==> config.mk <==
export PLATFORM = asap7
export DESIGN_NAME = grid_io_multi_cfg_flat
export DESIGN_NICKNAME = d
export VERILOG_FILES = /design/src/rtl/grid_io_multi_cfg_if.sv /design/src/rtl/grid_io_multi_cfg.sv /design/src/flat_wrapper.sv
export SDC_FILE = /design/constraint.sdc
export NUM_CORES = 1
export LEC_CHECK = 0
export BUFFER_PORTS_ARGS = -buffer_cell BUFx4_ASAP7_75t_R
export CAP_MARGIN = 5
export CELL_PAD_IN_SITES_DETAIL_PLACEMENT = 0
export CELL_PAD_IN_SITES_GLOBAL_PLACEMENT = 2
export CORE_MARGIN = 1.2
export CORE_UTILIZATION = 38
export CORNER = BC
export DETAILED_ROUTE_END_ITERATION = 10
export HOLD_SLACK_MARGIN = 8.0
export PLACE_DENSITY_LB_ADDON = 0.15
export SETUP_SLACK_MARGIN = 40.0
export SLEW_MARGIN = 10
export SYNTH_ARGS = -nofsm -noshare
export SYNTH_HDL_FRONTEND = slang
export SYNTH_SLANG_ARGS = --single-unit
==> constraint.sdc <==
# times in ps, capacitances in fF
create_clock -name prog_clk -period 170 [get_ports prog_clk]
set_input_delay 25.5 -clock prog_clk [delete_from_list [all_inputs] [get_ports prog_clk]]
set_output_delay 25.5 -clock prog_clk [all_outputs]
set_load 1 [all_outputs]
==> src/rtl/grid_io_multi_cfg_if.sv <==
// rtl/grid_io_multi_cfg_if.sv - pad-ring and fabric-side bus of the multi-pad I/O tile
//
// Purpose: groups the per-pad signals of grid_io_multi_cfg into one bundle.
// Signals (NUM_PADS bits each):
//   gfpga_pad_GPIO_A   pad input values from the pad ring
//   gfpga_pad_GPIO_Y   pad output values to the pad ring
//   gfpga_pad_GPIO_OE  pad output enables, 1 = drive
//   pin_outpad         fabric-side data to drive out
//   pin_inpad          fabric-side data received from pads
// slave = the tile, master = pad ring plus fabric.
interface grid_io_multi_cfg_if #(
  parameter int NUM_PADS = 4
);
  logic [NUM_PADS-1:0] gfpga_pad_GPIO_A;
  logic [NUM_PADS-1:0] gfpga_pad_GPIO_Y;
  logic [NUM_PADS-1:0] gfpga_pad_GPIO_OE;
  logic [NUM_PADS-1:0] pin_outpad;
  logic [NUM_PADS-1:0] pin_inpad;

  modport master (
    output gfpga_pad_GPIO_A,
    output pin_outpad,
    input  gfpga_pad_GPIO_Y,
    input  gfpga_pad_GPIO_OE,
    input  pin_inpad
  );

  modport slave (
    input  gfpga_pad_GPIO_A,
    input  pin_outpad,
    output gfpga_pad_GPIO_Y,
    output gfpga_pad_GPIO_OE,
    output pin_inpad
  );
endinterface

==> src/rtl/grid_io_multi_cfg.sv <==
// rtl/grid_io_multi_cfg.sv - multi-pad perimeter I/O tile with scan-loaded, double-buffered configuration
//
// Purpose: NUM_PADS GPIO subtiles, each with its own output enable, output/input
// registering and output polarity, taken from a serial configuration chain. Bits
// are shifted into sreg and copied into a shadow register in a single cycle once
// loading ends, so the pads never run on a half-loaded configuration.
//
// Ports:
//   prog_clk    tile clock (chain shift and registered I/O paths)
//   prog_rst_n  asynchronous active-low reset
//   cfg_en      load enable; the chain shifts one bit per clock while high
//   ccff_head   chain serial in
//   ccff_tail   chain serial out (MSB of the shift register)
//   cfg_valid   last load delivered exactly NUM_PADS*CFG_BITS bits
//   pads        pad-ring (GPIO_A/Y/OE) and fabric (pin_outpad/pin_inpad) bus
//
// Per-pad field, pad p at bits CFG_BITS*p+3..CFG_BITS*p: {inv, ireg, oreg, oe}.
module grid_io_multi_cfg #(
  parameter int NUM_PADS = 4,
  parameter int CFG_BITS = 4,
  parameter int CNT_W    = 8
) (
  input  logic               prog_clk,
  input  logic               prog_rst_n,
  input  logic               cfg_en,
  input  logic               ccff_head,
  output logic               ccff_tail,
  output logic               cfg_valid,
  grid_io_multi_cfg_if.slave pads
);

  localparam int TOTAL = NUM_PADS * CFG_BITS;
  localparam logic [CNT_W-1:0] CNT_MAX   = {CNT_W{1'b1}};
  localparam logic [CNT_W-1:0] CNT_TOTAL = CNT_W'(TOTAL);
  localparam logic [CNT_W-1:0] CNT_ONE   = CNT_W'(1);

  typedef enum logic [1:0] {
    IDLE   = 2'd0,
    SHIFT  = 2'd1,
    COMMIT = 2'd2
  } state_t;

  state_t              state_q;
  state_t              state_d;
  logic                do_commit;
  logic                load_active;
  logic [TOTAL-1:0]    sreg_q;
  logic [TOTAL-1:0]    shadow_q;
  logic [CNT_W-1:0]    cnt_q;
  logic                valid_q;

  logic [NUM_PADS-1:0] cfg_oe;
  logic [NUM_PADS-1:0] cfg_oreg;
  logic [NUM_PADS-1:0] cfg_ireg;
  logic [NUM_PADS-1:0] cfg_inv;
  logic [NUM_PADS-1:0] pad_d;
  logic [NUM_PADS-1:0] oreg_q;
  logic [NUM_PADS-1:0] sync1_q;
  logic [NUM_PADS-1:0] sync2_q;

  always_comb begin
    state_d   = state_q;
    do_commit = 1'b0;
    case (state_q)
      IDLE:    if (cfg_en) state_d = SHIFT;
      SHIFT:   if (!cfg_en) state_d = COMMIT;
      COMMIT: begin
        // The commit always completes; a re-raised cfg_en just starts a new load.
        do_commit = 1'b1;
        state_d   = cfg_en ? SHIFT : IDLE;
      end
      default: state_d = IDLE;
    endcase
  end

  always_ff @(posedge prog_clk or negedge prog_rst_n) begin
    if (!prog_rst_n) begin
      state_q  <= IDLE;
      sreg_q   <= '0;
      shadow_q <= '0;
      cnt_q    <= '0;
      valid_q  <= 1'b0;
    end else begin
      state_q <= state_d;
      if (cfg_en) begin
        sreg_q <= {sreg_q[TOTAL-2:0], ccff_head};
        // Outside SHIFT, cfg_en was low last cycle, so this is the first bit of a load.
        if (state_q != SHIFT) begin
          cnt_q <= CNT_ONE;
        end else if (cnt_q != CNT_MAX) begin
          cnt_q <= cnt_q + CNT_ONE;
        end
      end
      if (do_commit) begin
        shadow_q <= sreg_q;
        valid_q  <= (cnt_q == CNT_TOTAL);
      end else if (cfg_en) begin
        valid_q <= 1'b0;
      end
    end
  end

  for (genvar p = 0; p < NUM_PADS; p++) begin : g_cfg
    assign cfg_oe[p]   = shadow_q[CFG_BITS*p + 0];
    assign cfg_oreg[p] = shadow_q[CFG_BITS*p + 1];
    assign cfg_ireg[p] = shadow_q[CFG_BITS*p + 2];
    assign cfg_inv[p]  = shadow_q[CFG_BITS*p + 3];
  end

  assign pad_d = pads.pin_outpad ^ cfg_inv;

  // I/O flops clock every cycle so a registering-mode change needs no flush.
  always_ff @(posedge prog_clk or negedge prog_rst_n) begin
    if (!prog_rst_n) begin
      oreg_q  <= '0;
      sync1_q <= '0;
      sync2_q <= '0;
    end else begin
      oreg_q  <= pad_d;
      sync1_q <= pads.gfpga_pad_GPIO_A;
      sync2_q <= sync1_q;
    end
  end

  // Covers the first cfg_en cycle too, before state_q has moved to SHIFT.
  assign load_active = cfg_en | (state_q == SHIFT);
  assign cfg_valid   = valid_q & ~load_active;
  assign ccff_tail   = sreg_q[TOTAL-1];

  assign pads.gfpga_pad_GPIO_Y  = (cfg_oreg & oreg_q) | (~cfg_oreg & pad_d);
  assign pads.gfpga_pad_GPIO_OE = cfg_oe & {NUM_PADS{cfg_valid}};
  assign pads.pin_inpad         = (cfg_ireg & sync2_q) | (~cfg_ireg & pads.gfpga_pad_GPIO_A);

endmodule

==> src/flat_wrapper.sv <==
// flat-port wrapper written by rule: the top's interface ports become plain ports
module grid_io_multi_cfg_flat 
#(
  parameter int NUM_PADS = 4,
  parameter int CFG_BITS = 4,
  parameter int CNT_W    = 8
)
  (prog_clk, prog_rst_n, cfg_en, ccff_head, ccff_tail, cfg_valid, pads_gfpga_pad_GPIO_A, pads_pin_outpad, pads_gfpga_pad_GPIO_Y, pads_gfpga_pad_GPIO_OE, pads_pin_inpad);
  grid_io_multi_cfg_if #(.NUM_PADS(NUM_PADS)) pads_i ();
  input  logic prog_clk;
  input  logic prog_rst_n;
  input  logic cfg_en;
  input  logic ccff_head;
  output logic ccff_tail;
  output logic cfg_valid;
  input wire logic [$bits(pads_i.gfpga_pad_GPIO_A)-1:0] pads_gfpga_pad_GPIO_A;
  input wire logic [$bits(pads_i.pin_outpad)-1:0] pads_pin_outpad;
  output wire logic [$bits(pads_i.gfpga_pad_GPIO_Y)-1:0] pads_gfpga_pad_GPIO_Y;
  output wire logic [$bits(pads_i.gfpga_pad_GPIO_OE)-1:0] pads_gfpga_pad_GPIO_OE;
  output wire logic [$bits(pads_i.pin_inpad)-1:0] pads_pin_inpad;
  assign pads_i.gfpga_pad_GPIO_A = pads_gfpga_pad_GPIO_A;
  assign pads_i.pin_outpad = pads_pin_outpad;
  assign pads_gfpga_pad_GPIO_Y = pads_i.gfpga_pad_GPIO_Y;
  assign pads_gfpga_pad_GPIO_OE = pads_i.gfpga_pad_GPIO_OE;
  assign pads_pin_inpad = pads_i.pin_inpad;
  grid_io_multi_cfg #(.NUM_PADS(NUM_PADS), .CFG_BITS(CFG_BITS), .CNT_W(CNT_W)) u_core (.prog_clk(prog_clk), .prog_rst_n(prog_rst_n), .cfg_en(cfg_en), .ccff_head(ccff_head), .ccff_tail(ccff_tail), .cfg_valid(cfg_valid), .pads(pads_i));
endmodule
==> asap7_excerpts/config.mk <==
# Some lines of asap7/config.mk
# A value set with ?= is a default, which the design's own settings replace.
export DONT_USE_CELLS          = *x1p*_ASAP7* *xp*_ASAP7*
export DONT_USE_CELLS          += SDF* ICG*
export MIN_ROUTING_LAYER       ?= M2
export MIN_CLK_ROUTING_LAYER   ?= M4
export MAX_ROUTING_LAYER       ?= M7
==> asap7_excerpts/tech.lef <==
# Some lines of asap7/lef/asap7_tech_1x_201209.lef
LAYER M2
  TYPE ROUTING ;
  DIRECTION HORIZONTAL ;
  WIDTH 0.018 ;
  PITCH 0.045 0.036 ;
END M2
LAYER M3
  TYPE ROUTING ;
  DIRECTION VERTICAL ;
  PITCH 0.036 ;
  WIDTH 0.018 ;
END M3
LAYER M4
  TYPE ROUTING ;
  DIRECTION HORIZONTAL ;
  PITCH 0.048 ;
  WIDTH 0.024 ;
END M4
LAYER M5
  TYPE ROUTING ;
  DIRECTION VERTICAL ;
  PITCH 0.048 ;
  WIDTH 0.024 ;
END M5
LAYER M6
  TYPE ROUTING ;
  DIRECTION HORIZONTAL ;
  PITCH 0.064 ;
  WIDTH 0.032 ;
END M6
LAYER M7
  TYPE ROUTING ;
  DIRECTION VERTICAL ;
  PITCH 0.064 ;
  WIDTH 0.032 ;
  TYPE ROUTING ;
  DIRECTION VERTICAL ;
END M7
# Some lines of asap7/lef/asap7sc7p5t_28_R_1x_220121a.lef
SITE asap7sc7p5t
  CLASS CORE ;
  SIZE 0.054 BY 0.270 ;
END asap7sc7p5t
==> asap7_excerpts/setRC.tcl <==
# Some lines of asap7/setRC.tcl
# kohm/um and fF/um, for estimates until the routed wires are extracted.
set_layer_rc -layer M2 -resistance 4.62311E-02 -capacitance 1.84542E-01
set_layer_rc -layer M3 -resistance 3.63251E-02 -capacitance 1.53955E-01
set_layer_rc -layer M4 -resistance 2.03083E-02 -capacitance 1.89434E-01
set_layer_rc -layer M5 -resistance 1.93005E-02 -capacitance 1.71593E-01
set_layer_rc -layer M6 -resistance 1.18619E-02 -capacitance 1.76146E-01
set_layer_rc -layer M7 -resistance 1.25311E-02 -capacitance 1.47030E-01
set_wire_rc -signal -resistance 3.23151E-02 -capacitance 1.73323E-01
set_wire_rc -clock -resistance 5.13971E-02 -capacitance 1.44549E-01
==> asap7_excerpts/cells.lib <==
/* Parts of the Liberty data used for synthesis and timing (excerpt, values as in the source).
   Cells: for some kinds of gate, the type with the most instances after synthesis. It also covers
   part of the worst setup path after layout. Some of that path's arcs have their delay table, with
   only the index points near the path's slews and loads. All files have the units and conditions of
   the first. Other cells, attributes and tables are omitted. */
/* asap7/lib/NLDM/asap7sc7p5t_AO_RVT_FF_nldm_211120.lib.gz */
library (asap7sc7p5t_AO_RVT_FF_nldm_211120) {
  delay_model : table_lookup;
  capacitive_load_unit (1,ff);
  leakage_power_unit : "1pW";
  time_unit : "1ps";
  voltage_unit : "1V";
  nom_temperature : 0;
  nom_voltage : 0.77;
  operating_conditions (PVT_0P77V_0C) {
    process : 1;
    temperature : 0;
    voltage : 0.77;
  }
  cell (AOI21x1_ASAP7_75t_R) {
    area : 0.11664;
    leakage_power () {
      value : 80.7926;
    }
    pin (Y) {
      direction : output;
      function : "(!A1 * !B) + (!A2 * !B)";
      max_capacitance : 23.04;
    }
    pin (A1) {
      direction : input;
      capacitance : 1.23979;
    }
    pin (A2) {
      direction : input;
      capacitance : 1.08977;
    }
    pin (B) {
      direction : input;
      capacitance : 1.24162;
    }
  }
}
/* asap7/lib/NLDM/asap7sc7p5t_INVBUF_RVT_FF_nldm_220122.lib.gz */
library (asap7sc7p5t_INVBUF_RVT_FF_nldm_211120) {
  lu_table_template (delay_template_7x7_x1) {
    variable_1 : input_net_transition;
    variable_2 : total_output_net_capacitance;
  }
  cell (BUFx4f_ASAP7_75t_R) {
    area : 0.11664;
    pin (Y) {
      direction : output;
      function : "A";
      max_capacitance : 184.32;
      timing () {
        related_pin : "A";
        timing_sense : positive_unate;
        timing_type : combinational;
        cell_fall (delay_template_7x7_x1) {
          index_1 ("5, 10, 20");
          index_2 ("2.88, 5.76");
          values ( \
            "12.8191, 15.0062", \
            "14.5053, 16.6978", \
            "17.5658, 19.7144" \
          );
        }
      }
    }
    pin (A) {
      direction : input;
      capacitance : 1.08995;
    }
  }
  cell (INVx1_ASAP7_75t_R) {
    area : 0.04374;
    leakage_power () {
      value : 32.6162;
    }
    pin (Y) {
      direction : output;
      function : "!A";
      max_capacitance : 46.08;
    }
    pin (A) {
      direction : input;
      capacitance : 0.683716;
    }
  }
  cell (INVx4_ASAP7_75t_R) {
    area : 0.08748;
    pin (Y) {
      direction : output;
      function : "!A";
      max_capacitance : 184.32;
      timing () {
        related_pin : "A";
        timing_sense : negative_unate;
        timing_type : combinational;
        cell_rise (delay_template_7x7_x1) {
          index_1 ("20, 40");
          index_2 ("2.88, 5.76");
          values ( \
            "8.36715, 11.3592", \
            "11.0882, 15.041" \
          );
        }
      }
    }
    pin (A) {
      direction : input;
      capacitance : 2.5933;
    }
  }
}
/* asap7/lib/NLDM/asap7sc7p5t_SIMPLE_RVT_FF_nldm_211120.lib.gz */
library (asap7sc7p5t_SIMPLE_RVT_FF_nldm_250407) {
  lu_table_template (delay_template_7x7) {
    variable_1 : input_net_transition;
    variable_2 : total_output_net_capacitance;
  }
  cell (AND3x1_ASAP7_75t_R) {
    area : 0.08748;
    cell_leakage_power : 64.4823;
    leakage_power () {
      value : 64.4823;
    }
    pin (Y) {
      direction : output;
      function : "(A * B * C)";
      max_capacitance : 46.08;
    }
    pin (A) {
      direction : input;
      capacitance : 0.653322;
    }
    pin (B) {
      direction : input;
      capacitance : 0.612447;
    }
    pin (C) {
      direction : input;
      capacitance : 0.645417;
    }
  }
  cell (NAND2x2_ASAP7_75t_R) {
    area : 0.1458;
    pin (Y) {
      direction : output;
      function : "(!A) + (!B)";
      max_capacitance : 92.16;
      timing () {
        related_pin : "B";
        timing_sense : negative_unate;
        timing_type : combinational;
        cell_rise (delay_template_7x7) {
          index_1 ("10, 20");
          index_2 ("5.76, 11.52, 23.04");
          values ( \
            "14.0515, 21.8378, 37.182", \
            "17.418, 25.23, 40.6147" \
          );
        }
      }
    }
    pin (A) {
      direction : input;
      capacitance : 2.09909;
    }
    pin (B) {
      direction : input;
      capacitance : 2.22176;
    }
  }
  cell (NOR2x1_ASAP7_75t_R) {
    area : 0.08748;
    pin (Y) {
      direction : output;
      function : "(!A * !B)";
      max_capacitance : 46.08;
      timing () {
        related_pin : "B";
        timing_sense : negative_unate;
        timing_type : combinational;
        cell_fall (delay_template_7x7) {
          index_1 ("10, 20, 40");
          index_2 ("0.72, 1.44");
          values ( \
            "7.09374, 9.07232", \
            "8.81029, 11.4265", \
            "11.1162, 14.5169" \
          );
        }
      }
    }
    pin (A) {
      direction : input;
      capacitance : 1.08944;
    }
    pin (B) {
      direction : input;
      capacitance : 1.10419;
    }
  }
}
/* asap7/lib/NLDM/asap7sc7p5t_SEQ_RVT_FF_nldm_220123.lib */
library (asap7sc7p5t_SEQ_RVT_FF_nldm_220123) {
  lu_table_template (delay_template_7x7) {
    variable_1 : input_net_transition;
    variable_2 : total_output_net_capacitance;
  }
  cell (DFFASRHQNx1_ASAP7_75t_R) {
    area : 0.37908;
    leakage_power () {
      value : 190.671;
    }
    pin (QN) {
      direction : output;
      function : "IQN";
      max_capacitance : 46.08;
      timing () {
        related_pin : "CLK";
        timing_sense : non_unate;
        timing_type : rising_edge;
        cell_fall (delay_template_7x7) {
          index_1 ("20, 40");
          index_2 ("2.88, 5.76, 11.52");
          values ( \
            "51.0991, 60.73, 76.2625", \
            "55.2367, 64.8754, 80.4174" \
          );
        }
      }
    }
    pin (CLK) {
      direction : input;
      capacitance : 0.503152;
    }
    pin (D) {
      direction : input;
      capacitance : 0.623429;
    }
    pin (RESETN) {
      direction : input;
      capacitance : 0.802909;
    }
    pin (SETN) {
      direction : input;
      capacitance : 1.16446;
    }
    ff (IQN,IQNN) {
      clear : "!SETN";
      clocked_on : "CLK";
      next_state : "!D";
      preset : "!RESETN";
    }
  }
}
; Use of the excerpt's cells after synthesis
[synth_cells_by_type]
columns = cell_type, n, area_um2
row1 = DFFASRHQNx1, 55, 20.849
row2 = AOI21x1, 28, 3.266
row3 = AND3x1, 18, 1.575
row4 = INVx1, 18, 0.787
row5 = NOR2x1, 15, 1.312
row6 = types not in the excerpt (18), 87, 8.719
row7 = all cells, 221, 36.508

; Slew, load and delay along the final worst setup path
; Loads are pin plus wire capacitance. Wire resistance can move a delay away from a plain table lookup.
[layout_path_start]
kind = reg-to-output
launch_clock_arrival_ps = 41.9
[layout_path_arcs]
columns = cell_type, arc, edges, input_wire_delay_ps, input_slew_ps, fanout, load_fF, cell_delay_ps
row1 = DFFASRHQNx1, CLK -> QN, rise -> fall, 0.0, 33.6, 2, 3.56, 56.0
row2 = INVx4, A -> Y, fall -> rise, 0.3, 31.2, 2, 2.93, 9.9
row3 = NAND2x2, A -> Y, rise -> fall, 0.2, 11.8, 2, 3.49, 8.9
row4 = NAND2x2, B -> Y, fall -> rise, 0.6, 12.0, 5, 6.68, 15.6
row5 = NOR2x1, B -> Y, rise -> fall, 1.1, 27.5, 1, 1.13, 11.3
row6 = BUFx4f, A -> Y, fall -> fall, 0.1, 13.8, 1, 1.12, 14.3
[layout_capture]
arrival_time_ps = 160.3
required_ps = 144.5
path_slack_ps = -15.8

==> impl.org <==
** Worst setup path
- Sequence of cells on the critical path :: INVx4 > NAND2x2 > NAND2x2 > NOR2x1 > BUFx4f
- Buffers plus inverters on the worst setup path :: 2
- In this run the critical register-to-register path is captured at u_core.cnt_q[6].
- The worst setup path is launched from a flip-flop.
- Worst reg-to-reg setup slack :: -3 ps
- Critical R2R Launch :: u_core.cnt_q[3]
- Kind of cell adding the most delay to the critical path :: flip-flops
- Worst-path maximum fanout :: 5
- At the worst endpoint, the required time is 145 ps.
- STA puts the critical path data arrival time at 160 ps.
- Crit-path most repeated cell :: NAND2x2
- Measured in cells, the most critical reg-to-reg path has a length of 6.
- Kind of end point of the critical path :: primary output
- CP max stage delay :: 56 ps
- The slowest stage of the critical path is the DFFASRHQNx1 cell.
- Category of the most critical setup path :: flip-flop to primary output

** Logic synthesis
- Synth warnings :: 1
- In the synthesized netlist, the number of instances is 221.
- After synthesis, the mean cell area works out to 0.165 sq um.
- Sorting the synthesized cells by area gives the leading types as DFFASRHQNx1 (57%), AOI21x1 (8.9%), AND3x1 (4.3%), NOR2x1 (3.6%), AND2x2 (3.4%).
- Cell variety after synth :: 23
- Synth Cell Area :: 36.5 sq um
- The share of synthesized area in the top cell type comes to 0.571.
- The synthesized design contains 55 register bits.
- The synthesized design spends more area on one cell type than any other, namely DFFASRHQNx1.
- Sequential share of the synthesized area :: 0.571

** Power
- Summed over all cells, the static leakage comes to 0.0280 uW.
- IR analysis of the VDD net gives a maximum drop of 5.53 mV.
- Dividing total power by cell area gives a power density of 22800 nW/um^2.

** Global routing
- First-pass GRT wire length :: 1080 um
- Total global-route track usage :: 0.0546
- The total overflow left after global routing is 0.
- Number of global-route vias before repair :: 2346
- Entering global routing, the biggest net connects 53 pins.

** Timing
- Sum of negative setup slack :: -94.7 ps
- Hold violation total from the final report :: 0
- Max transition margin :: 0.676
- Max Slew Vio Count :: 0
- Based on the critical path, the design can be clocked at up to 5380 MHz.
- Setup Viol. Count Final :: 12
- Clock Skew :: 3.66 ps
- For the pin with the worst max-slew slack, the measured transition is 104 ps.
- Worst path setup slack after routing :: -15.8 ps
- Ratio of final minimum period to clock period :: 1.09
- RSZ-0062 raised after global routing :: yes
- Final critical-path required period :: 186 ps

** Route
- After detailed routing, the number of remaining DRC violations is 0.
- DR vias :: 2451
- The detailed router finished its first iteration with 96 violations.
- The pre-antenna-repair detailed-routing pass consisted of 3 iterations.
- Once detail routing completed, the nets flagged for antenna violations numbered 0.
- After detailed routing, the total wire length is 640 um.
- Routed len/inst :: 1.47 um
- In the routed layout, each cell is associated on average with a via count of 5.65.

** Final layout
- Count of placed standard cells in the final layout, fillers left out :: 434
- Final nets :: 377
- The area growth from synthesis to layout is 37.8%.
- Antenna Cells :: 0
- Of the cells placed in the final design, the portion with a size suffix greater than 1 is 0.404.

** Die
- The die is 12.2 um tall.
- The initial utilization of the core area, before any placement, comes to 0.397.
- From left edge to right edge, the die measures 12.2 um.
- I/O pin count :: 26
- The floorplan step defined a die boundary enclosing 149 sq um.
- Number of rows created at floorplan :: 35
- Std-Cell Core Area :: 91.9 sq um

** Clocking
- CTS Buffer Depth :: 2
- Clock latency on the worst-skew pair, taken at its later pin, is 42 ps.
- Counting the buffers created by CTS gives 5.
- After clock tree synthesis, the clock-pin slew on the worst setup and hold paths is 34 ps.
- Total number of H-tree levels :: 2
- The clock drives 55 sinks.
- Clock root buffer master :: BUFx2
- Clock tree from TritonCTS :: built

** Worst hold path
- Along the worst hold path, the cell count comes to 3.
- The path with the worst hold slack has its endpoint at u_core.sreg_q[15].
- Hold Startpoint :: cfg_en
- The worst hold path belongs to the class input pin to flip-flop.

** Placed design
- Number of placed cells counting well taps :: 375
- After legalization and detailed placement, the total HPWL measured 425 um.
- At the end of routability-driven placement, the weighted congestion stood at 0.529.
- Input and output buffers added on the ports amount to 25.

** Run
- The tool flagged a number of max-cap violations equal to 0.

** Outcome
- Failing checks :: setup timing
- Run status :: complete, but fails checks
## sequential cells by signal, indices dropped and copies added (netlist names)
register and flops:
u_core.state_q 2, u_core.valid_q 1, u_core.sync1_q 4, u_core.sync2_q 4, u_core.shadow_q 16, u_core.cnt_q 8
u_core.oreg_q 4, u_core.sreg_q 16
## cells in the mapped netlist
cell type and count:
OAI21x1 3, AO21x1 11, NOR2x1 15, OR4x1 2, OA21x2 12, NOR3x1 1
OA31x2 2, AND4x1 3, BUFx6f 2, OR3x2 1, OAI22x1 1, INVx1 18
AOI21x1 28, AND2x2 14, DFFASRHQNx1 55, OA211x2 2, OR4x2 3, NAND2x1 13
AND3x1 18, OR3x1 2, XNOR2x2 4, TIEHIx1 1, BUFx2 10
## routing by layer
| metal | wire [um] | global-route usage |
|---|---|---|
| M2 | 261 | 0.125 |
| M3 | 314 | 0.110 |
| M4 | 42 | 0.0146 |
| M5 | 22 | 0.0165 |
| M6 | 0 | 0 |
| M7 | 0 | 0 |
## metrics by stage
stage | setup slack [ps] | utilization | cell area (sq um) | total power [uW] | hold WS (ps)
3_5_place_dp | -4.50 | 0.482 | 44.3 | 891 | 31.4
6_report | -15.8 | 0.548 | 50.3 | 1150 | 10.0
3_3_place_gp | -4.06 | 0.482 | 44.3 | 889 | 31.2
5_1_grt | -24.8 | 0.548 | 50.3 | 1190 | 8.81
4_1_cts | -18.5 | 0.536 | 49.2 | 1140 | 9.41
2_1_floorplan | -23.6 | - | 39.4 | 799 | 8.60
## power by group
part	switching [uW]	leakage, uW	internal [uW]
clock network	146	0.000283	44.7
registers	62.5	0.00667	523
logic	152	0.0210	219
total	361	0.0280	787
## placed cells by master (no fill, tap or decap), types with 2 or more instances in the layout
| cell | count |
|---|---|
| OA211x2 | 2 |
| AND3x1 | 17 |
| BUFx6f | 8 |
| OA21x2 | 12 |
| OAI21x1 | 3 |
| NAND2x1 | 10 |
| INVx1 | 15 |
| DFFASRHQNx1 | 55 |
| AND2x2 | 13 |
| AND4x1 | 3 |
| AOI21x1 | 28 |
| NOR2x1 | 15 |
| AO21x1 | 11 |
| OR3x1 | 2 |
| BUFx2 | 27 |
| NAND2x2 | 4 |
| OR4x2 | 4 |
| OA31x2 | 2 |
| BUFx3 | 36 |
| TIEHIx1 | 55 |
| BUFx4f | 14 |
| BUFx12f | 3 |
| BUFx4 | 11 |
| INVx4 | 2 |
| XNOR2x2 | 4 |
## area by class of cell
cell class,instances,area (sq um)
clock buffers,5,0.365
clock inverters,1,0.0875
fillers,504,41.6
inverters,18,0.875
multi-input cells,136,14.2
flip-flops and latches,55,20.8
well taps,70,2.04
tie cells,55,2.41
repair buffers,94,9.46
## worst max path at each step
stage,startpoint,endpoint,slack [ps],depth (start not counted)
floorplan,u_core.cnt_q[2],u_core.cnt_q[4],-24,5
global placement,u_core.cnt_q[3],u_core.cnt_q[4],-4,4
detailed placement,u_core.cnt_q[2],u_core.cnt_q[4],-5,4
CTS,u_core.state_q[0],pads_gfpga_pad_GPIO_OE[2],-19,5
global route,u_core.state_q[0],pads_gfpga_pad_GPIO_OE[2],-25,5
finish,u_core.state_q[0],pads_gfpga_pad_GPIO_OE[2],-16,5
## kinds of logic (layout without fill, tap and decap cells)
| family | Yosys count | in the layout | synth area share |
|---|---|---|---|
| and+or+nand+nor | 72 | 73 | 0.179 |
| AOI/OAI and AO/OA | 59 | 59 | 0.181 |
| DFF | 55 | 55 | 0.571 |
| buffers and inverters | 30 | 118 | 0.0495 |
| xor gates and xnor gates | 4 | 4 | 0.0176 |
| other | 1 | 55 | 0.00120 |
## tightest hold or removal path: stages
cell and delay (ps):
BUFx4 21, NAND2x1 7, OA21x2 12
## what timing repair did
| action | CTS | global route |
|---|---|---|
| setup buffers | 21 | 8 |
| hold buffers | 21 | 1 |
| gates cloned | 2 | 0 |
| resized for setup | 32 | 5 |
| pin swaps | 18 | 6 |
| setup endpoints to repair | 37 | 39 |
| hold endpoints to repair | 66 | 1 |
No activity file was read; power rests on OpenSTA's default activity.
